<file path="src/rtl/imem_debug_port_arbiter.sv">
// Round-robin arbiter sharing the instruction memory debug port between the program loader
// and the debugger. Optional access counters are enabled by defining IMEM_ARB_STATS_EN.
module imem_debug_port_arbiter #(
  parameter int unsigned MemAw  = 12,
  parameter bit          RrInit = 1'b0
) (
  input  logic        clk_i,
  input  logic        rst_i,
  input  logic        ld_req_i,
  input  logic [29:0] ld_addr_i,
  input  logic [31:0] ld_wdata_i,
  output logic        ld_gnt_o,
  input  logic        dbg_req_i,
  input  logic        dbg_we_i,
  input  logic [29:0] dbg_addr_i,
  input  logic [31:0] dbg_wdata_i,
  output logic        dbg_gnt_o,
  output logic        dbg_rvalid_o,
  output logic [31:0] dbg_rdata_o,
  output logic        addr_err_o,
`ifdef IMEM_ARB_STATS_EN
  output logic [31:0] ld_wr_cnt_o,
  output logic [31:0] dbg_acc_cnt_o,
`endif
  output logic        mem_we_o,
  output logic [29:0] mem_addr_o,
  output logic [31:0] mem_wdata_o,
  input  logic [31:0] mem_rdata_i
);

  typedef enum logic [1:0] {StIdle, StAccess, StRdResp} state_e;

  state_e      state_q, state_d;
  logic        last_q, last_d;   // 1: debugger was granted last
  logic        win_q, win_d;     // 1: debugger owns the current access
  logic        rd_q, rd_d;
  logic        err_q, err_d;
  logic        we_q, we_d;
  logic [29:0] addr_q, addr_d;
  logic [31:0] wdata_q, wdata_d;
  logic        sel;

  always_comb begin
    state_d = state_q;
    last_d  = last_q;
    win_d   = win_q;
    rd_d    = rd_q;
    err_d   = err_q;
    we_d    = 1'b0;
    addr_d  = addr_q;
    wdata_d = wdata_q;
    sel     = 1'b0;
    unique case (state_q)
      StIdle: begin
        if (ld_req_i || dbg_req_i) begin
          sel     = (ld_req_i && dbg_req_i) ? ~last_q : dbg_req_i;
          last_d  = sel;
          win_d   = sel;
          addr_d  = sel ? dbg_addr_i : ld_addr_i;
          wdata_d = sel ? dbg_wdata_i : ld_wdata_i;
          rd_d    = sel & ~dbg_we_i;
          err_d   = |(addr_d >> MemAw);
          // Out-of-range writes still complete as an access but never reach the array.
          we_d    = ~rd_d & ~err_d;
          state_d = StAccess;
        end
      end
      StAccess: state_d = rd_q ? StRdResp : StIdle;
      StRdResp: state_d = StIdle;
      default:  state_d = StIdle;
    endcase
  end

  always_ff @(posedge clk_i or posedge rst_i) begin
    if (rst_i) begin
      state_q <= StIdle;
      last_q  <= RrInit;
      win_q   <= 1'b0;
      rd_q    <= 1'b0;
      err_q   <= 1'b0;
      we_q    <= 1'b0;
      addr_q  <= '0;
      wdata_q <= '0;
    end else begin
      state_q <= state_d;
      last_q  <= last_d;
      win_q   <= win_d;
      rd_q    <= rd_d;
      err_q   <= err_d;
      we_q    <= we_d;
      addr_q  <= addr_d;
      wdata_q <= wdata_d;
    end
  end

  logic in_access;
  assign in_access    = (state_q == StAccess);
  assign ld_gnt_o     = in_access & ~win_q;
  assign dbg_gnt_o    = in_access & win_q;
  assign addr_err_o   = in_access & err_q;
  assign mem_we_o     = we_q;
  assign mem_addr_o   = addr_q;
  assign mem_wdata_o  = wdata_q;
  assign dbg_rvalid_o = (state_q == StRdResp);
  assign dbg_rdata_o  = dbg_rvalid_o ? mem_rdata_i : '0;

`ifdef IMEM_ARB_STATS_EN
  logic [31:0] ld_wr_cnt_q, dbg_acc_cnt_q;

  always_ff @(posedge clk_i or posedge rst_i) begin
    if (rst_i) begin
      ld_wr_cnt_q   <= '0;
      dbg_acc_cnt_q <= '0;
    end else begin
      if (ld_gnt_o)  ld_wr_cnt_q   <= ld_wr_cnt_q + 32'd1;
      if (dbg_gnt_o) dbg_acc_cnt_q <= dbg_acc_cnt_q + 32'd1;
    end
  end

  assign ld_wr_cnt_o   = ld_wr_cnt_q;
  assign dbg_acc_cnt_o = dbg_acc_cnt_q;
`endif

endmodule
</file>
<file path="config.mk">
export PLATFORM = asap7
export DESIGN_NAME = imem_debug_port_arbiter
export DESIGN_NICKNAME = d
export VERILOG_FILES = /design/src/rtl/imem_debug_port_arbiter.sv
export SDC_FILE = /design/constraint.sdc
export NUM_CORES = 1
export LEC_CHECK = 0
export BUFFER_PORTS_ARGS = -buffer_cell BUFx2_ASAP7_75t_R
export CAP_MARGIN = 15
export CORE_MARGIN = 1
export CORE_UTILIZATION = 42
export CORNER = WC
export CTS_CLUSTER_SIZE = 20
export DETAILED_ROUTE_END_ITERATION = 16
export PLACE_DENSITY = 0.81
export SYNTH_ARGS = -nofsm -noshare
export SYNTH_HDL_FRONTEND = slang
export SYNTH_SLANG_ARGS = --single-unit
</file>
<file path="constraint.sdc">
# times in ps, capacitances in fF
create_clock -name clk_i -period 380 [get_ports clk_i]
set_clock_uncertainty 10 [all_clocks]
set_input_delay 38 -clock clk_i [delete_from_list [all_inputs] [get_ports clk_i]]
set_output_delay 38 -clock clk_i [all_outputs]
set_load 3 [all_outputs]
</file>
==> results of run 1 <==
==> final timing paths <==
| kind | end | slack, ps | cells past startpoint |
|---|---|---|---|
| max | mem_we_o$_DFF_PP0_ | -55 | 7 |
| min reg2reg | rd_q$_DFFE_PP0P_ | 76 | 1 |
| min | mem_wdata_o[16]$_DFFE_PP0P_ | 12 | 4 |
| max in group asynchronous | mem_addr_o[22]$_DFFE_PP0P_ | 218 | 5 |
| max reg2reg | mem_we_o$_DFF_PP0_ | -55 | 7 |
| min in group clk_i | mem_we_o$_DFF_PP0_ | 19 | 5 |
==> layout make-up <==
class | instances | area (µm²) | share of cell area
clock inverters | 2 | 0.190 | 0.00209
flip-flops and latches | 68 | 25.8 | 0.284
inverters | 71 | 3.32 | 0.0366
tie cells | 68 | 2.97 | 0.0328
clock buffers | 13 | 1.65 | 0.0181
repair buffers | 315 | 25.6 | 0.282
well taps | 88 | 2.57 | 0.0283
multi-input cells | 307 | 28.7 | 0.317
==> per-stage QoR <==
step / setup WS [ps] / hold WS, ps / utilization / total power (W)
after global routing: -67.6 / 7.48 / 0.637 / 0.00114
after CTS: -51.6 / 9.33 / 0.633 / 0.00109
after detailed placement: -51.6 / 64.1 / 0.599 / 0.000932
final: -55.1 / 12.5 / 0.637 / 0.00110
after global placement: -46.4 / 63.7 / 0.599 / 0.000927
after floorplan: -41.8 / 32.9 / - / 0.000764
==> sequential cells by signal, summed over array words and instances (netlist names) <==
signal and count:
err_q 1, mem_addr_o 30, mem_wdata_o 32, mem_we_o 1, rd_q 1, state_q 2
win_q 1
==> synthesized netlist by cell type <==
| master | number | share of area |
|---|---|---|
| AND2x2 | 102 | 0.15 |
| AND3x1 | 34 | 0.049 |
| AO211x2 | 1 | 0.0038 |
| AO21x1 | 13 | 0.019 |
| AOI21x1 | 2 | 0.0038 |
| BUFx12f | 2 | 0.0087 |
| BUFx2 | 30 | 0.036 |
| BUFx3 | 2 | 0.0029 |
| BUFx6f | 1 | 0.0024 |
| DFFASRHQNx1 | 68 | 0.43 |
| INVx1 | 70 | 0.051 |
| INVx4 | 1 | 0.0014 |
| NAND2x1 | 13 | 0.019 |
| NOR2x1 | 3 | 0.0043 |
| NOR3x1 | 1 | 0.0026 |
| OA211x2 | 13 | 0.025 |
| OA21x2 | 64 | 0.11 |
| OAI21x1 | 3 | 0.0058 |
| OR3x1 | 52 | 0.075 |
| OR4x1 | 6 | 0.010 |
| TIEHIx1 | 1 | 0.00072 |
==> power by group through the flow <==
| stage | clock network [W] | registers (W) | logic, W |
|---|---|---|---|
| finish | 0.000123 | 0.000327 | 0.000650 |
| global route | 0.000131 | 0.000331 | 0.000680 |
| CTS | 0.000125 | 0.000327 | 0.000641 |
| detailed placement | 0 | 0.000331 | 0.000601 |
| global placement | 0 | 0.000329 | 0.000598 |
| floorplan | 0 | 0.000328 | 0.000436 |
==> worst max-delay path, delay by kind of cell, from the launching register on <==
kind | cells | cell delay (ps)
simple gates | 2 | 132
flops | 1 | 96
compound gates | 3 | 83
buf+inv | 2 | 81
==> cells by family (layout without fill, tap and decap cells) <==
logic type / Yosys count / count (layout)
AND/OR/NAND/NOR: 211 / 211
buffers and inverters: 106 / 401
AO/OA/AOI/OAI: 96 / 96
other: 1 / 68
flip-flops: 68 / 68
==> what timing repair did <==
item | 4_1_cts | 5_1_grt
setup buffers | 6 | 1
resized for setup | 76 | 17
hold endpoints to repair | 26 | 0
hold buffers | 4 | 0
pin swaps | 8 | 6
endpoints found under the setup margin | 88 | 96
gates cloned | 6 | 1
==> metal layers <==
layer | share of wire | up-vias | global-route usage | wire (µm)
M3 | 0.43 | 454 | 0.196 | 744
M5 | 0.092 | 0 | 0.0607 | 159
M6 | 0 | 0 | 0 | 0
M2 | 0.34 | 2920 | 0.224 | 585
M1 | - | 2198 | - | -
M7 | 0 | - | 0 | 0
M4 | 0.13 | 162 | 0.0453 | 230
==> results.yml, run 1 <==
cells_and_area:
  layout-drive-gt1-share: 0.611
  stdcell_area_um2: 90.8
  nets: 1001
  layout_common_cells: "BUFx2, AND2x2, DFFASRHQNx1, TIEHIx1, INVx1"
  instances_no_fill: 932
  layout-area-overhead-vs-synth_pct: 49.8
  antennaDiodeCount: 0
  layout_commonest_cell: "BUFx2"
  fill_cells: 771
drt:
  viasPerCell: 6.15
  dr.pass1.iters: 4
  drc: 0
  via_count: 5734
  wl_per_cell_um: 1.85
  drt-initial-drc-count: 104
  wirelength_um: 1720
  antenna_left: 0
power:
  pwr-share-seq: 0.297
  peakVddDrop_uv: 3900
  p_clk_frac: 0.112
  power.density_mw_per_mm2: 12100
  p_leak_nw: 1060
  comb_power_share: 0.591
  intPower_w: 0.000683
  power_switching_w: 0.000416
  swShare: 0.378
timing:
  rsz0062_at_grt: "yes"
  max_freq_ghz: 2.30
  final.min_clock_period_ps: 435
  finalSetupViolations: 88
  totalNegativeSetupSlack_ps: -1604
  maxSlewHeadroom: 0.627
  hold_viol: 0
  drv_slew: 0
  worstMarginPinSlew_ps: 119
  fin_ws_ps: -55.1
  fin_crit_sh: 1.14
synth:
  synth_comb_area_leader: "simple AND/OR/NAND/NOR gates"
  synth_compound_area_frac: 0.165
  syn_inst: 482
  avgSynthCellArea_um2: 0.126
  syn_area_um2: 60.6
  synth-seq-cells: 68
  ys_seq_area_frac: 0.425
  yosys_warnings: 1
  synth_fa_ha_area_frac: 0
  synth_simple_gate_area_frac: 0.307
  synthDistinctLibCells: 21
  synthXorXnorAreaFrac: 0
setup_path:
  crit_path_start_kind: "flop"
  crit_slowest_cell: "DFFASRHQNx1"
  startpoint: "win_q$_DFFE_PP0P_"
  arrival_ps: 485
  cp_data_required_time_ps: 430
  critPathKind: "reg2reg"
  endpoint_kind: "flop"
  crit_fanout: 16
  slowest_delay_ps: 96
  r2r_start: "win_q$_DFFE_PP0P_"
  crit_path_cell_trace: "BUFx6f, OAI21x1, BUFx6f, AO21x1, OR4x1, OR4x1, AOI21x1"
floorplan:
  ios: 260
  die_h_um: 14.0
  start_util: 0.426
  rows: 44
  core_area_um2: 142
  dieArea_um2: 196
  die_x_um: 14.0
clock_tree:
  clk_latency_ps: 90
  cts-buffers-inserted: 9
  htreeDepth: 3
  clk_pin_slew_ps: 34
  cts_num_sinks: 68
  cts_root_buf: "BUFx4"
  cts_tree: "built"
  clockBufferDepth: 2
global_route:
  grt_max_degree: 34
  grtUsageTotal: 0.106
  grt-ovfl-total: 0
  grt_pass1_wl_um: 2650
  grt_pass1_vias: 5595
placement:
  placed_area_um2: 85.4
  place_congestion: 0.581
  io_buffers: 259
  dp.cells: 899
  dpl.hpwl_um: 1330
run_status:
  status: "finished with violations"
  violations: "setup timing"
hold_path:
  min-delay-path-class: "in2async"
flow_run:
  maxCapViolCount: 0
No activity file was read; power rests on OpenSTA's default activity.
==> run 2, diff against run 1 <==
- BUFFER_PORTS_ARGS: -buffer_cell BUFx2_ASAP7_75t_R -> -buffer_cell BUFx4_ASAP7_75t_R
==> results.yml, run 2 (synthesis gave the netlist of run 1 again) <==
timing:
  maxSlewHeadroom: 0.633
  hold_viol: 0
  fin_crit_sh: 1.14
  worstMarginPinSlew_ps: 117
  fin_ws_ps: -54.2
  final.min_clock_period_ps: 434
  drv_slew: 0
  finalSetupViolations: 89
  rsz0062_at_grt: "yes"
  max_freq_ghz: 2.30
cells_and_area:
  layout-area-overhead-vs-synth_pct: 74.1
  layout-drive-gt1-share: 0.618
  antennaDiodeCount: 0
  layout_commonest_cell: "BUFx4"
  largest_reg_flops: 32
  nets: 1011
  instances_no_fill: 941
  multi_input_comb_area_um2: 31.8
  layout_common_cells: "BUFx4, DFFASRHQNx1, TIEHIx1"
  regArea_um2: 25.8
  fill_cells: 653
clock_tree:
  clk_pin_slew_ps: 31
  cts-buffers-inserted: 9
  cts_tree: "built"
  clockBufferDepth: 2
  clk_latency_ps: 89
  htreeDepth: 3
  cts_root_buf: "BUFx4"
  cts_num_sinks: 68
setup_path:
  rr_worst_depth: 7
  arrival_ps: 483
  r2r_slack_ps: -54
  r2r_start: "win_q$_DFFE_PP0P_"
  endpoint_kind: "flop"
  crit_fanout: 8
  crit_path_start_kind: "flop"
  cp_data_required_time_ps: 429
  regToRegEndpoint: "mem_we_o$_DFF_PP0_"
  critPathKind: "reg2reg"
  endpoint: "mem_we_o$_DFF_PP0_"
  startpoint: "win_q$_DFFE_PP0P_"
drt:
  wirelength_um: 1960
  drc: 0
  wl_per_cell_um: 2.09
  dr.pass1.iters: 4
  antenna_left: 0
  viasPerCell: 6.43
  via_count: 6055
  drt-initial-drc-count: 135
global_route:
  grt_pass1_vias: 5910
  grtUsageTotal: 0.118
  grt_max_degree: 42
  grt-ovfl-total: 0
  grt_pass1_wl_um: 2930
placement:
  dp.cells: 893
  dpl.hpwl_um: 1410
  io_buffers: 259
  place_congestion: 0.610
  place_ws_ps: -48.9
floorplan:
  start_util: 0.426
  ios: 260
  dieArea_um2: 196
  rows: 44
  core_area_um2: 142
  die_h_um: 14.0
  die_x_um: 14.0
run_status:
  violations: "setup timing"
  status: "finished with violations"
hold_path:
  min-delay-path-class: "in2reg"
flow_run:
  maxCapViolCount: 0
power:
  peakVddDrop_uv: 4260
  power.density_mw_per_mm2: 11800
  p_leak_nw: 1460
==> run 2: cell count changes in the layout (fill, tap and decap cells not counted), moves of 3 or more <==
cell     change
AND2x2      -49
INVx5        -3
BUFx12f     +11
AND2x4      +49
BUFx6f      +41
BUFx4      +224
BUFx2      -231
BUFx3       -32
==> run 2: through the flow <==
step           cell area, µm²  setup TNS (ps)  total power [W]  utilization  hold slack (ps)
2_1_floorplan            63.6           -69.0         0.000764            -             32.9
3_3_place_gp             92.4           -1761         0.000990        0.649             74.6
3_5_place_dp             92.4           -2170         0.000997        0.649             75.7
4_1_cts                   101           -1614          0.00119        0.709             3.71
5_1_grt                   106           -2982          0.00128        0.741             1.22
6_report                  106           -1976          0.00124        0.741             5.86
==> run 2: timing repair <==
action | CTS | global route
hold buffers | 4 | 0
endpoints found under the setup margin | 88 | 97
endpoints found under the hold margin | 24 | 0
setup buffers | 9 | 4
resized for setup | 152 | 70
cloned | 12 | 5
pin swaps | 22 | 81
==> run 2: critical path: stages (launching register included) <==
cell and delay [ps]:
DFFASRHQNx1 99, BUFx3 41, OAI21x1 24, BUFx6f 41, AO21x1 37, OR4x1 59
OR4x1 69, AOI21x1 22
==> run 2: worst min path at each step <==
stage,start,end,slack (ps),cells after the start
5_1_grt,dbg_we_i,mem_we_o$_DFF_PP0_,1,4
3_3_place_gp,rst_i,mem_addr_o[4]$_DFFE_PP0P_,75,2
4_1_cts,dbg_we_i,mem_we_o$_DFF_PP0_,4,4
6_report,dbg_we_i,mem_we_o$_DFF_PP0_,6,4
2_1_floorplan,dbg_we_i,mem_we_o$_DFF_PP0_,33,2
3_5_place_dp,dbg_we_i,rd_q$_DFFE_PP0P_,76,3
==> run 2: cell type report <==
type / count / share of cell area
inverters: 71 / 0.0311
clock buffers: 14 / 0.0175
flip-flops and latches: 68 / 0.244
tie cells: 68 / 0.0282
repair buffers: 325 / 0.354
well taps: 88 / 0.0243
multi-input cells: 307 / 0.301
==> run 2: routing by layer <==
layer	global-route usage	vias up	routed length [µm]
M4	0.0504	163	257
M3	0.241	527	948
M7	0	-	0
M1	-	2217	-
M2	0.230	3148	600
M6	0	0	0
M5	0.0588	0	157
==> run 2: report_power, final <==
group	switching [W]	leakage, nW	internal [W]	total (W)
sequential	0.0000333	175	0.000294	0.000327
clock	0.0000541	33.2	0.0000711	0.000125
combinational	0.000349	1250	0.000437	0.000788
total	0.000436	1460	0.000802	0.00124
==> run 3, diff against run 2 <==
- CORE_UTILIZATION: 42 -> 51
- PLACE_DENSITY: 0.81 -> 0.91
- SKIP_LAST_GASP: default -> 1
- SLEW_MARGIN: default -> 20
- clock period: 380 -> 530 ps (I/O delays scaled with it)
==> results.yml, run 3 (synthesis gave the netlist of run 1 again) <==
run_status:
  status: "finished clean"
setup_path:
  slowest_delay_ps: 123
  endpoint_kind: "output pin"
  arrival_ps: 424
  critPathKind: "reg2out"
  cp_data_required_time_ps: 467
  startpoint: "state_q[1]$_DFFE_PP0P_"
  crit_fanout: 33
  crit_slowest_cell: "DFFASRHQNx1"
  crit_path_start_kind: "flop"
  r2r_start: "win_q$_DFFE_PP0P_"
  r2r_slack_ps: 51
  crit_path_cell_trace: "INVx1, BUFx3, AND3x1, BUFx4"
power:
  peakVddDrop_uv: 4520
  p_leak_nw: 1130
  power.density_mw_per_mm2: 8530
placement:
  dpl.hpwl_um: 1430
  io_buffers: 259
  dp.cells: 865
  place_congestion: 0.556
floorplan:
  core_area_um2: 117
  dieArea_um2: 166
  ios: 260
  die_x_um: 12.9
  rows: 40
  die_h_um: 12.9
  start_util: 0.517
clock_tree:
  cts-buffers-inserted: 9
  clk_latency_ps: 89
  cts_tree: "built"
  cts_setup_buffers: 0
  cts_num_sinks: 68
  htreeDepth: 3
  cts_root_buf: "BUFx4"
  clk_pin_slew_ps: 31
  clockBufferDepth: 2
cells_and_area:
  largest_reg_flops: 32
  instances_no_fill: 882
  layout-drive-gt1-share: 0.587
  layout_commonest_cell: "BUFx4"
  layout-area-overhead-vs-synth_pct: 52.2
  nets: 959
  antennaDiodeCount: 0
  layout_common_cells: "BUFx4, AND2x2, INVx1, DFFASRHQNx1, TIEHIx1"
global_route:
  grt_pass1_vias: 5656
  grt-ovfl-total: 0
  grt_pass1_wl_um: 2690
  grt_busiest_layer: "M3"
  gr-usage-m2: 0.244
  grtUsagem4: 0.0418
  grtUsageTotal: 0.127
  use_m3: 0.253
  grt_max_degree: 57
timing:
  hold_viol: 0
  rsz0062_at_grt: "no"
  worstMarginPinSlew_ps: 223
  final.min_clock_period_ps: 487
  totalNegativeSetupSlack_ps: 0
  maxSlewHeadroom: 0.303
  finalSetupViolations: 0
  max_freq_ghz: 2.05
  drv_slew: 0
  fin_crit_sh: 0.919
drt:
  viasPerCell: 6.49
  wirelength_um: 1770
  via_count: 5727
  wl_per_cell_um: 2.00
  dr.pass1.iters: 4
  drc: 0
  drt-initial-drc-count: 106
  antenna_left: 0
hold_path:
  min-delay-path-class: "in2reg"
  hold_start: "dbg_we_i"
flow_run:
  maxCapViolCount: 0
## run 3: cell types whose count changed in the layout (fill, tap and decap cells not counted), moves of 2 or more
cell     delta
BUFx4      +35
AND2x4     -50
BUFx12f    -14
BUFx6f     -57
BUFx3       -3
BUFx2       -9
INVx1       +2
AND2x2     +50
## run 3: what timing repair did
item | CTS | global route
hold buffers | 1 | 1
setup endpoints to repair | 0 | 2
gates resized for setup | 0 | 2
hold endpoints to repair | 2 | 4
## run 3: layout make-up
type / instances / area [µm²]
timing repair buffer: 273 / 27.5
fill: 599 / 25.0
inverter: 71 / 3.22
tap: 80 / 2.33
sequential: 68 / 25.8
clock buffer: 15 / 1.82
tie: 68 / 2.97
multi-input combinational: 307 / 28.6
## run 3: metrics by stage
step                      hold WS, ps  setup slack (ps)   util  power [W]  cell area, µm²
after CTS                        13.0              11.4  0.786   0.000789            92.1
after floorplan                  47.9               108      -   0.000547            63.6
after global placement           76.8              60.6  0.770   0.000695            90.3
final                            14.0              42.9  0.787   0.000787            92.3
after detailed placement         76.9              50.0  0.770   0.000702            90.3
after global routing             8.60              22.8  0.787   0.000814            92.3
## run 3: critical path: cells and delay by family (launching register included)
family                 cells  cell delay (ps)
flip-flops                 1              123
AND/OR/NAND/NOR            1               64
buffers and inverters      3              141
## run 3: path summary, 6_finish.rpt
kind,end,cells after the start
setup reg to reg,mem_wdata_o[14]$_DFFE_PP0P_,5
setup / recovery,dbg_rdata_o[0],4
hold / removal,rd_q$_DFFE_PP0P_,4
min in group asynchronous,mem_wdata_o[6]$_DFFE_PP0P_,3
max in group asynchronous,mem_wdata_o[27]$_DFFE_PP0P_,4
hold reg to reg,rd_q$_DFFE_PP0P_,1
## run 3: power by group
part | internal [W] | total [W] | switching, W | leakage (nW)
registers | 0.000211 | 0.000234 | 0.0000232 | 175
clock network | 0.0000489 | 0.0000882 | 0.0000393 | 31.8
logic | 0.000241 | 0.000465 | 0.000223 | 920
## run 3: per-layer routing
layer	wire (µm)	up-vias
M7	0	-
M2	524	2907
M6	0	2
M1	-	2114
M5	230	2
M3	824	482
M4	188	220
